<file path="src/rtl/rpn_uart_pkg.sv">
// Shared types, message constants and ASCII helpers for the RPN result UART reporter.
package rpn_uart_pkg;

    typedef enum logic [1:0] {
        IDLE  = 2'd0,
        START = 2'd1,
        DATA  = 2'd2,
        STOP  = 2'd3
    } tx_state_t;

    localparam int MSG_LEN = 9;

    localparam logic [7:0] SPACE = 8'h20;
    localparam logic [7:0] CR    = 8'h0D;
    localparam logic [7:0] LF    = 8'h0A;

    // Uppercase hex digit for one nibble.
    function automatic logic [7:0] hex_to_ascii(input logic [3:0] nib);
        logic [7:0] c;
        if (nib < 4'd10) begin
            c = 8'h30 + {4'h0, nib};
        end else begin
            c = 8'h37 + {4'h0, nib};
        end
        return c;
    endfunction

endpackage

</file>
<file path="src/rtl/rpn_result_uart_tx_byte.sv">
// 8N1 byte serializer: start bit, 8 data bits LSB first, stop bit, each BAUD_DIV cycles.
// ready is high in the cycle where a new byte can be taken; when a byte is
// taken at the end of a stop bit the next start bit follows with no gap.
module uart_tx_byte
    import rpn_uart_pkg::*;
#(
    parameter int BAUD_DIV = 868
) (
    input  logic       clk,
    input  logic       reset,
    input  logic       valid,
    input  logic [7:0] data,
    output logic       ready,
    output logic       tx
);

    localparam int CW = (BAUD_DIV > 2) ? $clog2(BAUD_DIV) : 1;
    localparam logic [CW-1:0] CNT_LAST = CW'(BAUD_DIV - 1);

    tx_state_t     state_r;
    logic [CW-1:0] baud_cnt_r;
    logic [2:0]    bit_idx_r;
    logic [7:0]    shift_r;
    logic          tx_r;
    logic          bit_end_s;

    assign bit_end_s = (baud_cnt_r == CNT_LAST);
    assign ready     = (state_r == IDLE) || ((state_r == STOP) && bit_end_s);
    assign tx        = tx_r;

    // Framing FSM with baud counter, bit index and registered line output.
    always_ff @(posedge clk) begin
        if (!reset) begin
            state_r    <= IDLE;
            baud_cnt_r <= '0;
            bit_idx_r  <= 3'd0;
            shift_r    <= 8'h00;
            tx_r       <= 1'b1;
        end else begin
            case (state_r)
                IDLE: begin
                    baud_cnt_r <= '0;
                    bit_idx_r  <= 3'd0;
                    if (valid) begin
                        shift_r <= data;
                        tx_r    <= 1'b0;
                        state_r <= START;
                    end else begin
                        tx_r <= 1'b1;
                    end
                end
                START: begin
                    if (bit_end_s) begin
                        baud_cnt_r <= '0;
                        bit_idx_r  <= 3'd0;
                        tx_r       <= shift_r[0];
                        shift_r    <= {1'b0, shift_r[7:1]};
                        state_r    <= DATA;
                    end else begin
                        baud_cnt_r <= baud_cnt_r + 1'b1;
                    end
                end
                DATA: begin
                    if (bit_end_s) begin
                        baud_cnt_r <= '0;
                        if (bit_idx_r == 3'd7) begin
                            tx_r    <= 1'b1;
                            state_r <= STOP;
                        end else begin
                            bit_idx_r <= bit_idx_r + 3'd1;
                            tx_r      <= shift_r[0];
                            shift_r   <= {1'b0, shift_r[7:1]};
                        end
                    end else begin
                        baud_cnt_r <= baud_cnt_r + 1'b1;
                    end
                end
                STOP: begin
                    if (bit_end_s) begin
                        baud_cnt_r <= '0;
                        bit_idx_r  <= 3'd0;
                        if (valid) begin
                            shift_r <= data;
                            tx_r    <= 1'b0;
                            state_r <= START;
                        end else begin
                            tx_r    <= 1'b1;
                            state_r <= IDLE;
                        end
                    end else begin
                        baud_cnt_r <= baud_cnt_r + 1'b1;
                    end
                end
                default: begin
                    state_r    <= IDLE;
                    baud_cnt_r <= '0;
                    bit_idx_r  <= 3'd0;
                    tx_r       <= 1'b1;
                end
            endcase
        end
    end

endmodule

</file>
<file path="src/rtl/rpn_result_uart_tx.sv">
// Reports each ALU result/flags pair as "RRRR FF\r\n" over a UART line.
module rpn_result_uart_tx
    import rpn_uart_pkg::*;
#(
    parameter int CLK_FREQ = 100_000_000,
    parameter int BAUD     = 115200
) (
    input  logic        clk,
    input  logic        reset,
    input  logic        send,
    input  logic [15:0] result,
    input  logic [4:0]  flags,
    output logic        tx,
    output logic        busy,
    output logic        done,
    output logic        dropped
);

    localparam int BAUD_DIV = CLK_FREQ / BAUD;
    localparam logic [3:0] LAST_IDX = 4'(MSG_LEN - 1);

    logic        busy_r;
    logic        done_r;
    logic        dropped_r;
    logic [3:0]  char_idx_r;
    logic [15:0] res_snap_r;
    logic [4:0]  flg_snap_r;
    logic        byte_valid_s;
    logic [7:0]  byte_data_s;
    logic        byte_ready_s;

    // Character idx of the message for the given values.
    function automatic logic [7:0] msg_char(input logic [3:0] idx,
                                            input logic [15:0] res,
                                            input logic [4:0] flg);
        logic [7:0] c;
        case (idx)
            4'd0:    c = hex_to_ascii(res[15:12]);
            4'd1:    c = hex_to_ascii(res[11:8]);
            4'd2:    c = hex_to_ascii(res[7:4]);
            4'd3:    c = hex_to_ascii(res[3:0]);
            4'd4:    c = SPACE;
            4'd5:    c = hex_to_ascii({3'b000, flg[4]});
            4'd6:    c = hex_to_ascii(flg[3:0]);
            4'd7:    c = CR;
            4'd8:    c = LF;
            default: c = 8'h00;
        endcase
        return c;
    endfunction

    // Next byte offered to the serializer: the first character straight from
    // the inputs on an accepted send, later characters from the snapshot.
    always_comb begin
        byte_valid_s = 1'b0;
        byte_data_s  = 8'h00;
        if (!busy_r) begin
            byte_valid_s = send;
            byte_data_s  = msg_char(4'd0, result, flags);
        end else begin
            byte_valid_s = (char_idx_r < LAST_IDX);
            byte_data_s  = msg_char(char_idx_r + 4'd1, res_snap_r, flg_snap_r);
        end
    end

    // Message sequencing: snapshot capture, character index, status pulses.
    always_ff @(posedge clk) begin
        if (!reset) begin
            busy_r     <= 1'b0;
            done_r     <= 1'b0;
            dropped_r  <= 1'b0;
            char_idx_r <= 4'd0;
            res_snap_r <= 16'h0000;
            flg_snap_r <= 5'b00000;
        end else begin
            done_r    <= 1'b0;
            dropped_r <= 1'b0;
            if (!busy_r) begin
                if (send) begin
                    busy_r     <= 1'b1;
                    char_idx_r <= 4'd0;
                    res_snap_r <= result;
                    flg_snap_r <= flags;
                end else begin
                    char_idx_r <= 4'd0;
                end
            end else begin
                if (send) begin
                    dropped_r <= 1'b1;
                end else begin
                    dropped_r <= 1'b0;
                end
                if (byte_ready_s) begin
                    if (char_idx_r < LAST_IDX) begin
                        char_idx_r <= char_idx_r + 4'd1;
                    end else begin
                        busy_r     <= 1'b0;
                        done_r     <= 1'b1;
                        char_idx_r <= 4'd0;
                    end
                end else begin
                    char_idx_r <= char_idx_r;
                end
            end
        end
    end

    uart_tx_byte #(
        .BAUD_DIV (BAUD_DIV)
    ) u_byte (
        .clk   (clk),
        .reset (reset),
        .valid (byte_valid_s),
        .data  (byte_data_s),
        .ready (byte_ready_s),
        .tx    (tx)
    );

    assign busy    = busy_r;
    assign done    = done_r;
    assign dropped = dropped_r;

endmodule

</file>
<file path="config.mk">
export PLATFORM = asap7
export DESIGN_NAME = rpn_result_uart_tx
export DESIGN_NICKNAME = d
export VERILOG_FILES = /design/src/rtl/rpn_uart_pkg.sv /design/src/rtl/rpn_result_uart_tx_byte.sv /design/src/rtl/rpn_result_uart_tx.sv
export SDC_FILE = /design/constraint.sdc
export NUM_CORES = 1
export LEC_CHECK = 0
export BUFFER_PORTS_ARGS = -buffer_cell BUFx2_ASAP7_75t_R
export CAP_MARGIN = 10
export CORE_MARGIN = 1.5
export CORE_UTILIZATION = 54
export CORNER = BC
export DETAILED_ROUTE_END_ITERATION = 16
export PLACE_DENSITY = 0.85
export SYNTH_ARGS = -nofsm -noshare
export SYNTH_HDL_FRONTEND = slang
export SYNTH_SLANG_ARGS = --single-unit
</file>
<file path="constraint.sdc">
# times in ps, capacitances in fF
create_clock -name clk -period 215 [get_ports clk]
set_input_delay 32.25 -clock clk [delete_from_list [all_inputs] [get_ports clk]]
set_output_delay 32.25 -clock clk [all_outputs]
set_load 5 [all_outputs]
</file>
==> impl_metrics.sql, run 1 <==
INSERT INTO impl_metrics (metric_group, metric, value, unit) VALUES
('clocking', 'h-tree-depth', '2', ''),
('floorplan', 'die-area', '140.0', 'µm²'),
('floorplan', 'fp.coreArea', '76.05', 'µm²'),
('synthesis', 'post_synth.cell_area_avg', '0.1243', 'µm²'),
('synthesis', 'syn_inst', '339', ''),
('setup_path', 'critical_path.slowest_cell', 'DFFHQNx1_ASAP7_75t_R', ''),
('sta', 'slew_headroom', '0.6099', ''),
('sta', 'final-setup-viol-count', '0', ''),
('clocking', 'clock-sinks', '51', ''),
('power_and_ir_drop', 'vdd_ir_drop_max', '0.004736', 'V'),
('setup_path', 'timing.critical_path.cells', 'INVx1 > AND4x1 > NAND2x1 > AND4x1 > AO21x1 > AO32x1 > AOI21x1', ''),
('synthesis', 'yosysSeqAreaShare', '0.3529', ''),
('place', 'place_hpwl', '550.2', 'µm'),
('synthesis', 'ys_seq_elements', '51', ''),
('route', 'detail_route.wl_per_cell', '1.626', 'µm'),
('sta', 'final-hold-violation-count', '0', ''),
('synthesis', 'synth.largest_area_cell', 'DFFHQNx1_ASAP7_75t_R', ''),
('job', 'timing.max_cap.violations', '0', ''),
('sta', 'worst-slew-pin-transition', '124.8', 'ps'),
('grt', 'first_global_vias', '2887', ''),
('grt', 'maximum_number_of_pins_on_one_net_before_global_route_repair', '44', ''),
('clocking', 'cts_inserted_buffers', '5', ''),
('power_and_ir_drop', 'total_power_per_unit_cell_area', '16010', 'nW/µm²'),
('sta', 'clock-skew-final', '4.689', 'ps'),
('layout', 'fillerInstances', '384', ''),
('clocking', 'cts_clock_pin_slew_for_the_worst_setup_and_hold_paths', '34', 'ps'),
('route', 'drt_first_pass_iters', '3', ''),
('setup_path', 'required', '246', 'ps'),
('power_and_ir_drop', 'static_leak', '29.03', 'nW'),
('synthesis', 'netlist-cell-type-count', '33', ''),
('clocking', 'tritoncts_clock_tree', 'built', ''),
('floorplan', 'die_w', '11.83', 'µm'),
('setup_path', 'critical_path_arrival', '240', 'ps'),
('sta', 'fin_crit_sh', '0.9732', ''),
('power_and_ir_drop', 'fin_total_pwr', '0.7475', 'mW'),
('route', 'antenna_violating_nets_post_route', '0', ''),
('synthesis', 'yosys_warnings', '1', ''),
('route', 'detail_route.vias_per_cell', '7.062', ''),
('synthesis', 'synth_nets', '363', ''),
('floorplan', 'floorplan.io_pins', '28', ''),
('grt', 'grt_use_total', '0.06337', ''),
('sta', 'final.setup.tns', '0', 'ps'),
('synthesis', 'postSynth.asyncResetShare', '0', ''),
('setup_path', 'critical_path_peak_fanout', '9', ''),
('synthesis', 'synth_area_leaders', 'DFFHQNx1_ASAP7_75t_R, NAND2x1_ASAP7_75t_R, OA211x2_ASAP7_75t_R', ''),
('floorplan', 'initial_core_util', '0.5541', ''),
('run_status', 'run_status', 'finished clean', ''),
('floorplan', 'fp-row-count', '32', ''),
('layout', 'num-nets-final', '395', ''),
('setup_path', 'cpMostUsedCell', 'AND4x1_ASAP7_75t_R', ''),
('sta', 'clock.fmax', '4.779', 'GHz'),
('place', 'placed_cells', '428', ''),
('synthesis', 'dominantRegCellSynth', 'DFFHQNx1_ASAP7_75t_R', ''),
('place', 'gp_congestion', '0.5361', ''),
('setup_path', 'critical_path_end_type', 'register', ''),
('synthesis', 'yosysMostFrequentCell', 'DFFHQNx1_ASAP7_75t_R', ''),
('synthesis', 'synth_top_cell_area_share', '0.3529', ''),
('min_path', 'hold_class', 'primary input to register', ''),
('grt', 'grt.overflow.total', '0', ''),
('layout', 'syn2layout_area_growth', '10.83', '%'),
('grt', 'wire_length_of_the_first_global_routing_pass', '1199', 'µm'),
('setup_path', 'timing.critical_path.from_type', 'register', ''),
('layout', 'drive_gt1_frac', '0.3414', ''),
('clocking', 'clock_tree.buffer_depth', '2', ''),
('route', 'drc', '0', ''),
('clocking', 'clock_latency', '42', 'ps'),
('sta', 'final_critical_path_time_including_i_o_delays_and_setup', '209.2', 'ps'),
('sta', 'final-max-slew-violation-count', '0', ''),
('clocking', 'root_buffer', 'BUFx2_ASAP7_75t_R', ''),
('route', 'detail_route.wirelength', '709', 'µm'),
('setup_path', 'path_class', 'register to register', ''),
('place', 'place.port_buffers', '27', ''),
('setup_path', 'cpPeakStageDelay', '61', 'ps'),
('route', 'num_vias', '3079', ''),
('synthesis', 'synth_commonest_cells', 'DFFHQNx1_ASAP7_75t_R, NAND2x1_ASAP7_75t_R, INVx1_ASAP7_75t_R, OA211x2_ASAP7_75t_R, AND3x1_ASAP7_75t_R', ''),
('route', 'drt_first_iter_violations', '64', ''),
('floorplan', 'die-height', '11.83', 'µm'),
('layout', 'num_antenna_cells', '0', ''),
('synthesis', 'synth.cell_area', '42.14', 'µm²'),
('layout', 'finalNonFillerCells', '436', '');
-- state kept, by name, summed over array words and instances (netlist names) --
register           count
u_byte.bit_idx_r       3
dropped                1
u_byte.shift_r         7
char_idx_r             4
busy                   1
u_byte.state_r         2
u_byte.tx              1
flg_snap_r             5
done                   1
u_byte.baud_cnt_r     10
res_snap_r            16
-- critical path: cells and delay by family (launching register included) --
kind	cells	cell delay, ps
flops	1	61
compound gates	3	52
buf+inv	1	27
simple gates	3	57
-- layout make-up --
| class | count | area, µm² | share of cell area |
|---|---|---|---|
| Clock buffer | 7 | 0.5540 | 0.01186 |
| Multi-Input combinational cell | 234 | 24.23 | 0.5189 |
| Timing Repair Buffer | 44 | 3.514 | 0.07524 |
| Tap cell | 64 | 1.866 | 0.03996 |
| Inverter | 35 | 1.545 | 0.03309 |
| Clock inverter | 1 | 0.1021 | 0.002185 |
| Sequential cell | 51 | 14.89 | 0.3188 |
-- cells in the final DEF (no fill, tap or decap), types with 2 or more instances in the layout --
cell,count
DFFHQNx1_ASAP7_75t_R,50
NAND2x1_ASAP7_75t_R,41
INVx1_ASAP7_75t_R,34
BUFx2_ASAP7_75t_R,33
OA211x2_ASAP7_75t_R,26
AND3x1_ASAP7_75t_R,22
AO21x1_ASAP7_75t_R,21
OR3x1_ASAP7_75t_R,16
BUFx3_ASAP7_75t_R,16
OA21x2_ASAP7_75t_R,12
OR2x2_ASAP7_75t_R,11
NOR2x1_ASAP7_75t_R,10
AND4x1_ASAP7_75t_R,10
AOI21x1_ASAP7_75t_R,9
OR4x1_ASAP7_75t_R,8
AND2x2_ASAP7_75t_R,7
OAI21x1_ASAP7_75t_R,7
OAI22x1_ASAP7_75t_R,7
XNOR2x2_ASAP7_75t_R,6
XOR2x2_ASAP7_75t_R,4
OR5x1_ASAP7_75t_R,2
OA22x2_ASAP7_75t_R,2
AO221x1_ASAP7_75t_R,2
AO32x1_ASAP7_75t_R,2
OA33x2_ASAP7_75t_R,2
OA222x2_ASAP7_75t_R,2
-- repair_timing --
| item | in CTS | in global routing |
|---|---|---|
| endpoints found under the setup margin | 0 | 1 |
| setup buffers | 0 | 0 |
| resized for setup | 0 | 1 |
| hold buffers | 0 | 0 |
-- cells by family (layout without fill, tap and decap cells) --
kind of cell	count (synthesis)	in the layout	synth area share
DFF	51	51	0.3529
buffers and inverters	54	87	0.07197
xor gates and xnor gates	10	10	0.03806
and+or+nand+nor	131	131	0.2851
AOI/OAI and AO/OA	93	93	0.2519
-- metrics by stage --
step                        util  hold WS (ps)  worst slack (ps)  cell area [µm²]
after floorplan                -         32.81            -6.445            42.14
after global placement    0.6053         44.53             10.56            46.03
after detailed placement  0.6053         44.81             8.910            46.03
after CTS                 0.6139         1.896             5.592            46.69
after global routing      0.6141        0.2977           -0.1249            46.70
final                     0.6141         2.759             5.761            46.70
-- power breakdown --
group | leakage [nW] | internal (mW) | switching [mW]
sequential | 8.31 | 0.383 | 0.0276
clock | 0.429 | 0.0533 | 0.116
combinational | 20.3 | 0.0871 | 0.0811
total | 29.0 | 0.523 | 0.224
-- final timing paths --
path                         startpoint                              to  slack [ps]  depth (start not counted)
max          char_idx_r[2]$_SDFFE_PN0P_  u_byte.shift_r[5]$_SDFFE_PN0P_           6                          7
min                                send              dropped$_SDFF_PN0_           3                          2
max reg2reg  char_idx_r[2]$_SDFFE_PN0P_  u_byte.shift_r[5]$_SDFFE_PN0P_           6                          7
min reg2reg      u_byte.tx$_SDFFE_PN1P_          u_byte.tx$_SDFFE_PN1P_          46                          2
-- metal layers --
metal | vias to the layer above | GRT usage | wire, µm
M7 | - | 0 | 0
M6 | 0 | 0 | 0
M5 | 0 | 0.01490 | 18
M4 | 19 | 0.02112 | 63
M3 | 145 | 0.1321 | 352
M2 | 1655 | 0.1386 | 275
M1 | 1260 | - | -
Power figures use the tool's default switching activity.
==> inputs of run 2 (changes only) <==
--- a/config.mk
+++ b/config.mk
@@ -5,12 +5,12 @@
 export SDC_FILE = /design/constraint.sdc
 export NUM_CORES = 1
 export LEC_CHECK = 0
-export BUFFER_PORTS_ARGS = -buffer_cell BUFx2_ASAP7_75t_R
 export CAP_MARGIN = 10
 export CORE_MARGIN = 1.5
-export CORE_UTILIZATION = 54
+export CORE_UTILIZATION = 57
 export CORNER = BC
 export DETAILED_ROUTE_END_ITERATION = 16
+export DONT_BUFFER_PORTS = 1
 export PLACE_DENSITY = 0.85
 export SYNTH_ARGS = -nofsm -noshare
 export SYNTH_HDL_FRONTEND = slang
==> impl_metrics.sql, run 2 (synthesis gave the netlist of run 1 again) <==
INSERT INTO impl_metrics (metric_group, metric, value, unit) VALUES
('clocking', 'post_cts_setup_buffer_count', '0', ''),
('place', 'gp_congestion', '0.5342', ''),
('clocking', 'cts_clock_pin_slew_for_the_worst_setup_and_hold_paths', '34', 'ps'),
('layout', 'final_cell_mix', 'DFFHQNx1_ASAP7_75t_R, NAND2x1_ASAP7_75t_R, INVx1_ASAP7_75t_R', ''),
('place', 'post-place-ws', '3.957', 'ps'),
('floorplan', 'fp.coreArea', '71.41', 'µm²'),
('layout', 'num-nets-final', '392', ''),
('setup_path', 'worst_setup_path_startpoint', 'u_byte.baud_cnt_r[2]$_SDFF_PP0_', ''),
('sta', 'final_critical_path_time_including_i_o_delays_and_setup', '208.9', 'ps'),
('sta', 'final-setup-viol-count', '0', ''),
('layout', 'syn2layout_area_growth', '9.793', '%'),
('sta', 'clock-skew-final', '4.399', 'ps'),
('layout', 'final_common_cell', 'DFFHQNx1_ASAP7_75t_R', ''),
('clocking', 'clock_latency', '41', 'ps'),
('route', 'dr_wl_m3', '378', 'µm'),
('grt', 'grt.overflow.total', '0', ''),
('grt', 'first_global_vias', '2771', ''),
('sta', 'worst_hold_margin', '3.273', 'ps'),
('setup_path', 'critical_path_arrival', '245', 'ps'),
('sta', 'final-hold-violation-count', '0', ''),
('route', 'drt_first_pass_iters', '4', ''),
('route', 'drc', '0', ''),
('setup_path', 'ff_to_ff_end', 'u_byte.baud_cnt_r[9]$_SDFF_PP0_', ''),
('job', 'timing.max_cap.violations', '0', ''),
('power_and_ir_drop', 'vdd_ir_drop_max', '0.004466', 'V'),
('route', 'wl_m2', '277', 'µm'),
('power_and_ir_drop', 'total_power_per_unit_cell_area', '15620', 'nW/µm²'),
('floorplan', 'die_w', '11.60', 'µm'),
('sta', 'slew_headroom', '0.6305', ''),
('min_path', 'hold_class', 'primary input to register', ''),
('setup_path', 'path_buf_inv', '0', ''),
('layout', 'largestRegisters', 'res_snap_r x16, u_byte.baud_cnt_r x10, u_byte.shift_r x7', ''),
('floorplan', 'fp-row-count', '31', ''),
('sta', 'worst-slew-pin-transition', '118.3', 'ps'),
('sta', 'fin_crit_sh', '0.9718', ''),
('floorplan', 'die-area', '134.5', 'µm²'),
('floorplan', 'initial_core_util', '0.5900', ''),
('sta', 'worst_slack', '6.072', 'ps'),
('setup_path', 'critical_path_end_type', 'register', ''),
('layout', 'fillerInstances', '345', ''),
('layout', 'largest-register', 'res_snap_r', ''),
('floorplan', 'floorplan.io_pins', '28', ''),
('sta', 'final.setup.tns', '0', 'ps'),
('setup_path', 'critical_path_endpoint', 'u_byte.baud_cnt_r[9]$_SDFF_PP0_', ''),
('route', 'antenna_violating_nets_post_route', '0', ''),
('setup_path', 'critical_path.slowest_cell', 'DFFHQNx1_ASAP7_75t_R', ''),
('setup_path', 'timing.critical_path.from_type', 'register', ''),
('power_and_ir_drop', 'static_leak', '28.72', 'nW'),
('route', 'drt_first_iter_violations', '79', ''),
('setup_path', 'cpPeakStageDelay', '49', 'ps'),
('clocking', 'clock-sinks', '51', ''),
('grt', 'maximum_number_of_pins_on_one_net_before_global_route_repair', '44', ''),
('route', 'num_vias', '3035', ''),
('layout', 'largest_reg_flops', '16', ''),
('setup_path', 'required', '251', 'ps'),
('setup_path', 'regToRegStartpoint', 'u_byte.baud_cnt_r[2]$_SDFF_PP0_', ''),
('route', 'detail_route.wirelength', '733', 'µm'),
('route', 'detail_route.wl_per_cell', '1.705', 'µm'),
('place', 'place_hpwl', '540.9', 'µm'),
('clocking', 'root_buffer', 'BUFx2_ASAP7_75t_R', ''),
('clocking', 'clock_tree.buffer_depth', '2', ''),
('grt', 'grt_use_total', '0.06532', ''),
('layout', 'num_antenna_cells', '0', ''),
('setup_path', 'path_class', 'register to register', ''),
('setup_path', 'timing.critical_path.cells', 'OR3x1 > OR2x2 > OR3x1 > OR3x1 > OR2x2 > XOR2x2 > AND2x2', ''),
('sta', 'final-max-slew-violation-count', '0', ''),
('route', 'm4_length', '58', 'µm'),
('sta', 'clock.fmax', '4.786', 'GHz'),
('setup_path', 'critical_path_peak_fanout', '4', ''),
('floorplan', 'die-height', '11.60', 'µm'),
('clocking', 'tritoncts_clock_tree', 'built', ''),
('clocking', 'cts_inserted_buffers', '5', ''),
('sta', 'unrepaired_setup_endpoints_after_global_routing', 'no', ''),
('setup_path', 'cp_num_cells', '7', ''),
('route', 'detail_route.vias_per_cell', '7.058', ''),
('grt', 'wire_length_of_the_first_global_routing_pass', '1192', 'µm'),
('place', 'place.port_buffers', '0', ''),
('clocking', 'ctsResizeCount', '0', ''),
('setup_path', 'ff2ff_setup_slack', '6', 'ps'),
('setup_path', 'cpMostUsedCell', 'OR3x1_ASAP7_75t_R', ''),
('run_status', 'run_status', 'finished clean', ''),
('setup_path', 'crit_family', 'simple AND/OR/NAND/NOR gates', ''),
('layout', 'drive_gt1_frac', '0.3315', ''),
('clocking', 'h-tree-depth', '2', ''),
('setup_path', 'number_of_cells_on_the_worst_reg_to_reg_path', '7', '');
run 2: routing by layer:
metal  part of all wire  GRT usage
M7                    0          0
M4                0.079    0.02233
M5                0.026    0.01546
M3                 0.52     0.1412
M2                 0.38     0.1364
M6                    0          0
run 2: power breakdown:
part	switching [mW]	internal, mW	total [mW]
Clock	0.110	0.0405	0.150
Combinational	0.0772	0.0856	0.163
Sequential	0.0269	0.383	0.410
run 2: metrics by stage:
step / instance area, µm² / util / instances / power [mW]
global placement: 44.00 / 0.6162 / 399 / 0.5717
finish: 46.26 / 0.6478 / 430 / 0.7225
CTS: 46.26 / 0.6478 / 430 / 0.7220
detailed placement: 44.00 / 0.6162 / 399 / 0.5736
floorplan: 42.14 / - / 339 / 0.5626
global route: 46.26 / 0.6478 / 430 / 0.7398
run 2: worst min-delay path by stage:
| stage | from | end | cells after the start |
|---|---|---|---|
| global placement | reset | u_byte.tx$_SDFFE_PN1P_ | 1 |
| finish | reset | u_byte.bit_idx_r[2]$_SDFFE_PN0P_ | 1 |
| global route | reset | u_byte.state_r[0]$_SDFFE_PN0P_ | 1 |
| detailed placement | reset | u_byte.tx$_SDFFE_PN1P_ | 1 |
| floorplan | send | dropped$_SDFF_PN0_ | 1 |
| CTS | reset | u_byte.state_r[0]$_SDFFE_PN0P_ | 1 |
run 2: worst register-to-register path, delay by kind of cell, from the launching register on:
family           cells  stage delay [ps]
XOR/XNOR             1               23
flip-flops           1               49
AND/OR/NAND/NOR      6              133
run 2: layout make-up:
class,count,area [µm²],share of cell area
tap,62,1.808,0.03908
inverter,35,1.545,0.03341
clock inverter,1,0.07290,0.001576
timing repair buffer,41,3.295,0.07123
multi-input combinational,234,24.23,0.5238
sequential,51,14.87,0.3215
clock buffer,6,0.4374,0.009455
run 2: timing repair:
action                                  4_1_cts  5_1_grt
hold buffers                                 24        0
endpoints found under the setup margin        0        0
endpoints found under the hold margin        34        0
==> inputs of run 3 (changes only) <==
--- a/config.mk
+++ b/config.mk
@@ -7,11 +7,13 @@
 export LEC_CHECK = 0
 export CAP_MARGIN = 10
 export CORE_MARGIN = 1.5
-export CORE_UTILIZATION = 57
+export CORE_UTILIZATION = 59
 export CORNER = BC
+export CTS_BUF_LIST = BUFx8_ASAP7_75t_R
 export DETAILED_ROUTE_END_ITERATION = 16
 export DONT_BUFFER_PORTS = 1
-export PLACE_DENSITY = 0.85
+export GPL_ROUTABILITY_DRIVEN = 0
+export PLACE_DENSITY = 0.87
 export SYNTH_ARGS = -nofsm -noshare
 export SYNTH_HDL_FRONTEND = slang
 export SYNTH_SLANG_ARGS = --single-unit
==> constraint.sdc (replaced) <==
# times in ps, capacitances in fF
create_clock -name clk -period 175 [get_ports clk]
set_input_delay 26.25 -clock clk [delete_from_list [all_inputs] [get_ports clk]]
set_output_delay 26.25 -clock clk [all_outputs]
set_load 5 [all_outputs]
==> impl_metrics.sql, run 3 (synthesis gave the netlist of run 1 again) <==
INSERT INTO impl_metrics (metric_group, metric, value, unit) VALUES
('power_and_ir_drop', 'vdd_ir_drop_max', '0.006197', 'V'),
('job', 'timing.max_cap.violations', '0', ''),
('place', 'post-place-ws', '-32.12', 'ps'),
('floorplan', 'die-area', '131.1', 'µm²'),
('grt', 'grt_use_total', '0.08411', ''),
('clocking', 'h-tree-depth', '2', ''),
('min_path', 'hold-path-endpoint', 'dropped$_SDFF_PN0_', ''),
('setup_path', 'required', '207', 'ps'),
('setup_path', 'timing.critical_path.cells', 'OR3x1 > OR2x2 > OR3x1 > OR3x1 > OR2x2 > XOR2x2 > AND2x2', ''),
('place', 'place.port_buffers', '0', ''),
('sta', 'final_critical_path_time_including_i_o_delays_and_setup', '194.6', 'ps'),
('layout', 'final_common_cell', 'BUFx3_ASAP7_75t_R', ''),
('route', 'antenna_violating_nets_post_route', '0', ''),
('grt', 'gr-max-usage-layer', 'M3', ''),
('setup_path', 'cpPeakStageDelay', '43', 'ps'),
('power_and_ir_drop', 'total_power_per_unit_cell_area', '20000', 'nW/µm²'),
('setup_path', 'regToRegStartpoint', 'u_byte.baud_cnt_r[2]$_SDFF_PP0_', ''),
('floorplan', 'die_w', '11.45', 'µm'),
('sta', 'clock-skew-final', '3.690', 'ps'),
('grt', 'maximum_number_of_pins_on_one_net_before_global_route_repair', '44', ''),
('setup_path', 'path_buf_inv', '0', ''),
('setup_path', 'crit_family', 'simple AND/OR/NAND/NOR gates', ''),
('run_status', 'run_status', 'finished, violations left', ''),
('grt', 'wire_length_of_the_first_global_routing_pass', '1495', 'µm'),
('layout', 'num_antenna_cells', '0', ''),
('clocking', 'cts_clock_pin_slew_for_the_worst_setup_and_hold_paths', '15', 'ps'),
('route', 'drc', '0', ''),
('route', 'detail_route.wl_per_cell', '1.806', 'µm'),
('layout', 'num-nets-final', '464', ''),
('layout', 'largestRegisters', 'res_snap_r x16, u_byte.baud_cnt_r x10, u_byte.shift_r x7', ''),
('grt', 'grt.m4_usage', '0.02361', ''),
('grt', 'first_global_vias', '3321', ''),
('power_and_ir_drop', 'static_leak', '38.73', 'nW'),
('floorplan', 'die-height', '11.45', 'µm'),
('grt', 'grt_util_m3', '0.1911', ''),
('setup_path', 'ff_to_ff_end', 'u_byte.baud_cnt_r[9]$_SDFF_PP0_', ''),
('layout', 'syn2layout_area_growth', '28.10', '%'),
('clocking', 'root_buffer', 'BUFx8_ASAP7_75t_R', ''),
('clocking', 'cts_inserted_buffers', '5', ''),
('floorplan', 'initial_core_util', '0.6175', ''),
('layout', 'drive_gt1_frac', '0.4671', ''),
('sta', 'final-max-slew-violation-count', '0', ''),
('grt', 'grt.overflow.total', '0', ''),
('sta', 'clock.fmax', '5.138', 'GHz'),
('floorplan', 'fp.coreArea', '68.23', 'µm²'),
('layout', 'largest_reg_flops', '16', ''),
('clocking', 'tritoncts_clock_tree', 'built', ''),
('layout', 'fillerInstances', '266', ''),
('sta', 'slew_headroom', '0.6619', ''),
('route', 'num_vias', '3528', ''),
('sta', 'final-setup-viol-count', '18', ''),
('setup_path', 'critical_path_arrival', '227', 'ps'),
('min_path', 'timing.hold.worst_path_depth', '2', ''),
('sta', 'worst-slew-pin-transition', '108.2', 'ps'),
('route', 'drt_first_iter_violations', '71', ''),
('sta', 'worst_slack', '-19.62', 'ps'),
('floorplan', 'fp-row-count', '30', ''),
('setup_path', 'ff2ff_setup_slack', '-20', 'ps'),
('sta', 'final-hold-violation-count', '0', ''),
('clocking', 'clock-sinks', '51', ''),
('place', 'place_hpwl', '605.7', 'µm'),
('route', 'drt_first_pass_iters', '4', ''),
('layout', 'multi_input_comb_area', '24.29', 'µm²'),
('layout', 'layout.area.seq', '14.92', 'µm²'),
('setup_path', 'number_of_cells_on_the_worst_reg_to_reg_path', '7', ''),
('layout', 'final_util', '0.7910', ''),
('min_path', 'hold_path.startpoint', 'send', ''),
('setup_path', 'cpMostUsedCell', 'OR3x1_ASAP7_75t_R', ''),
('run_status', 'failed_checks', 'negative setup slack', ''),
('setup_path', 'path_class', 'register to register', ''),
('setup_path', 'critical_path.slowest_cell', 'DFFHQNx1_ASAP7_75t_R', ''),
('setup_path', 'timing.critical_path.from_type', 'register', ''),
('clocking', 'clock_latency', '39', 'ps'),
('layout', 'final_cell_mix', 'BUFx3_ASAP7_75t_R, DFFHQNx1_ASAP7_75t_R, NAND2x1_ASAP7_75t_R', ''),
('sta', 'fin_crit_sh', '1.112', ''),
('min_path', 'hold_class', 'primary input to register', ''),
('place', 'placed_area', '49.18', 'µm²'),
('grt', 'gr-usage-m2', '0.1690', ''),
('setup_path', 'critical_path_peak_fanout', '3', ''),
('floorplan', 'floorplan.io_pins', '28', ''),
('sta', 'unrepaired_setup_endpoints_after_global_routing', 'yes', ''),
('layout', 'postLayoutCellArea', '53.98', 'µm²'),
('setup_path', 'critical_path_end_type', 'register', ''),
('route', 'detail_route.wirelength', '905', 'µm'),
('layout', 'largest-register', 'res_snap_r', ''),
('clocking', 'clock_tree.buffer_depth', '2', ''),
('route', 'detail_route.vias_per_cell', '7.042', '');
## run 3: worst reg2reg max path: stages (launching register included)
cell,delay [ps]
DFFHQNx1_ASAP7_75t_R,43
OR3x1_ASAP7_75t_R,26
OR2x2_ASAP7_75t_R,19
OR3x1_ASAP7_75t_R,22
OR3x1_ASAP7_75t_R,23
OR2x2_ASAP7_75t_R,19
XOR2x2_ASAP7_75t_R,23
AND2x2_ASAP7_75t_R,14
## run 3: worst max-delay path by stage
stage,start,to,slack (ps),cells past startpoint
final,u_byte.baud_cnt_r[2]$_SDFF_PP0_,u_byte.baud_cnt_r[9]$_SDFF_PP0_,-20,7
after global routing,u_byte.baud_cnt_r[2]$_SDFF_PP0_,u_byte.baud_cnt_r[9]$_SDFF_PP0_,-23,7
after CTS,u_byte.baud_cnt_r[2]$_SDFF_PP0_,u_byte.baud_cnt_r[9]$_SDFF_PP0_,-19,7
after detailed placement,char_idx_r[3]$_SDFFE_PN0P_,u_byte.shift_r[6]$_SDFFE_PN0P_,-32,7
after global placement,char_idx_r[3]$_SDFFE_PN0P_,u_byte.shift_r[6]$_SDFFE_PN0P_,-28,7
after floorplan,u_byte.baud_cnt_r[0]$_SDFF_PP0_,u_byte.baud_cnt_r[9]$_SDFF_PP0_,-46,7
## run 3: stage by stage
stage	TNS, ps	total power [mW]	hold WS [ps]	std cells
detailed placement	-263.0	0.7517	24.40	454
finish	-183.5	1.079	0.6015	501
CTS	-143.4	1.071	0.5129	499
floorplan	-381.7	0.6941	26.81	339
global placement	-211.7	0.7489	24.56	454
global route	-264.7	1.102	0.001037	501
## run 3: power breakdown
group / switching [mW] / total [mW] / internal [mW]
Combinational: 0.119 / 0.273 / 0.154
Clock: 0.149 / 0.309 / 0.160
Sequential: 0.0251 / 0.497 / 0.472
## run 3: metal layers
layer  wire (µm)  vias to the layer above
M7             0                        -
M6             0                        0
M5            29                        0
M4            83                       33
M3           489                      221
M2           302                     1876
M1             -                     1398
## run 3: area by class of cell
| class | count | area share |
|---|---|---|
| Tap cell | 60 | 0.03241 |
| Sequential cell | 51 | 0.2763 |
| Clock buffer | 6 | 0.01945 |
| Inverter | 35 | 0.03025 |
| Multi-Input combinational cell | 234 | 0.4500 |
| Clock inverter | 2 | 0.002431 |
| Timing Repair Buffer | 113 | 0.1891 |
## run 3: repair_timing
action                     4_1_cts  5_1_grt
hold endpoints to repair        34        0
gates cloned                     0        1
hold buffers                    23        0
setup endpoints to repair       17       21
gates resized for setup         13       11
pin swaps                       23       19
setup buffers                   14        2
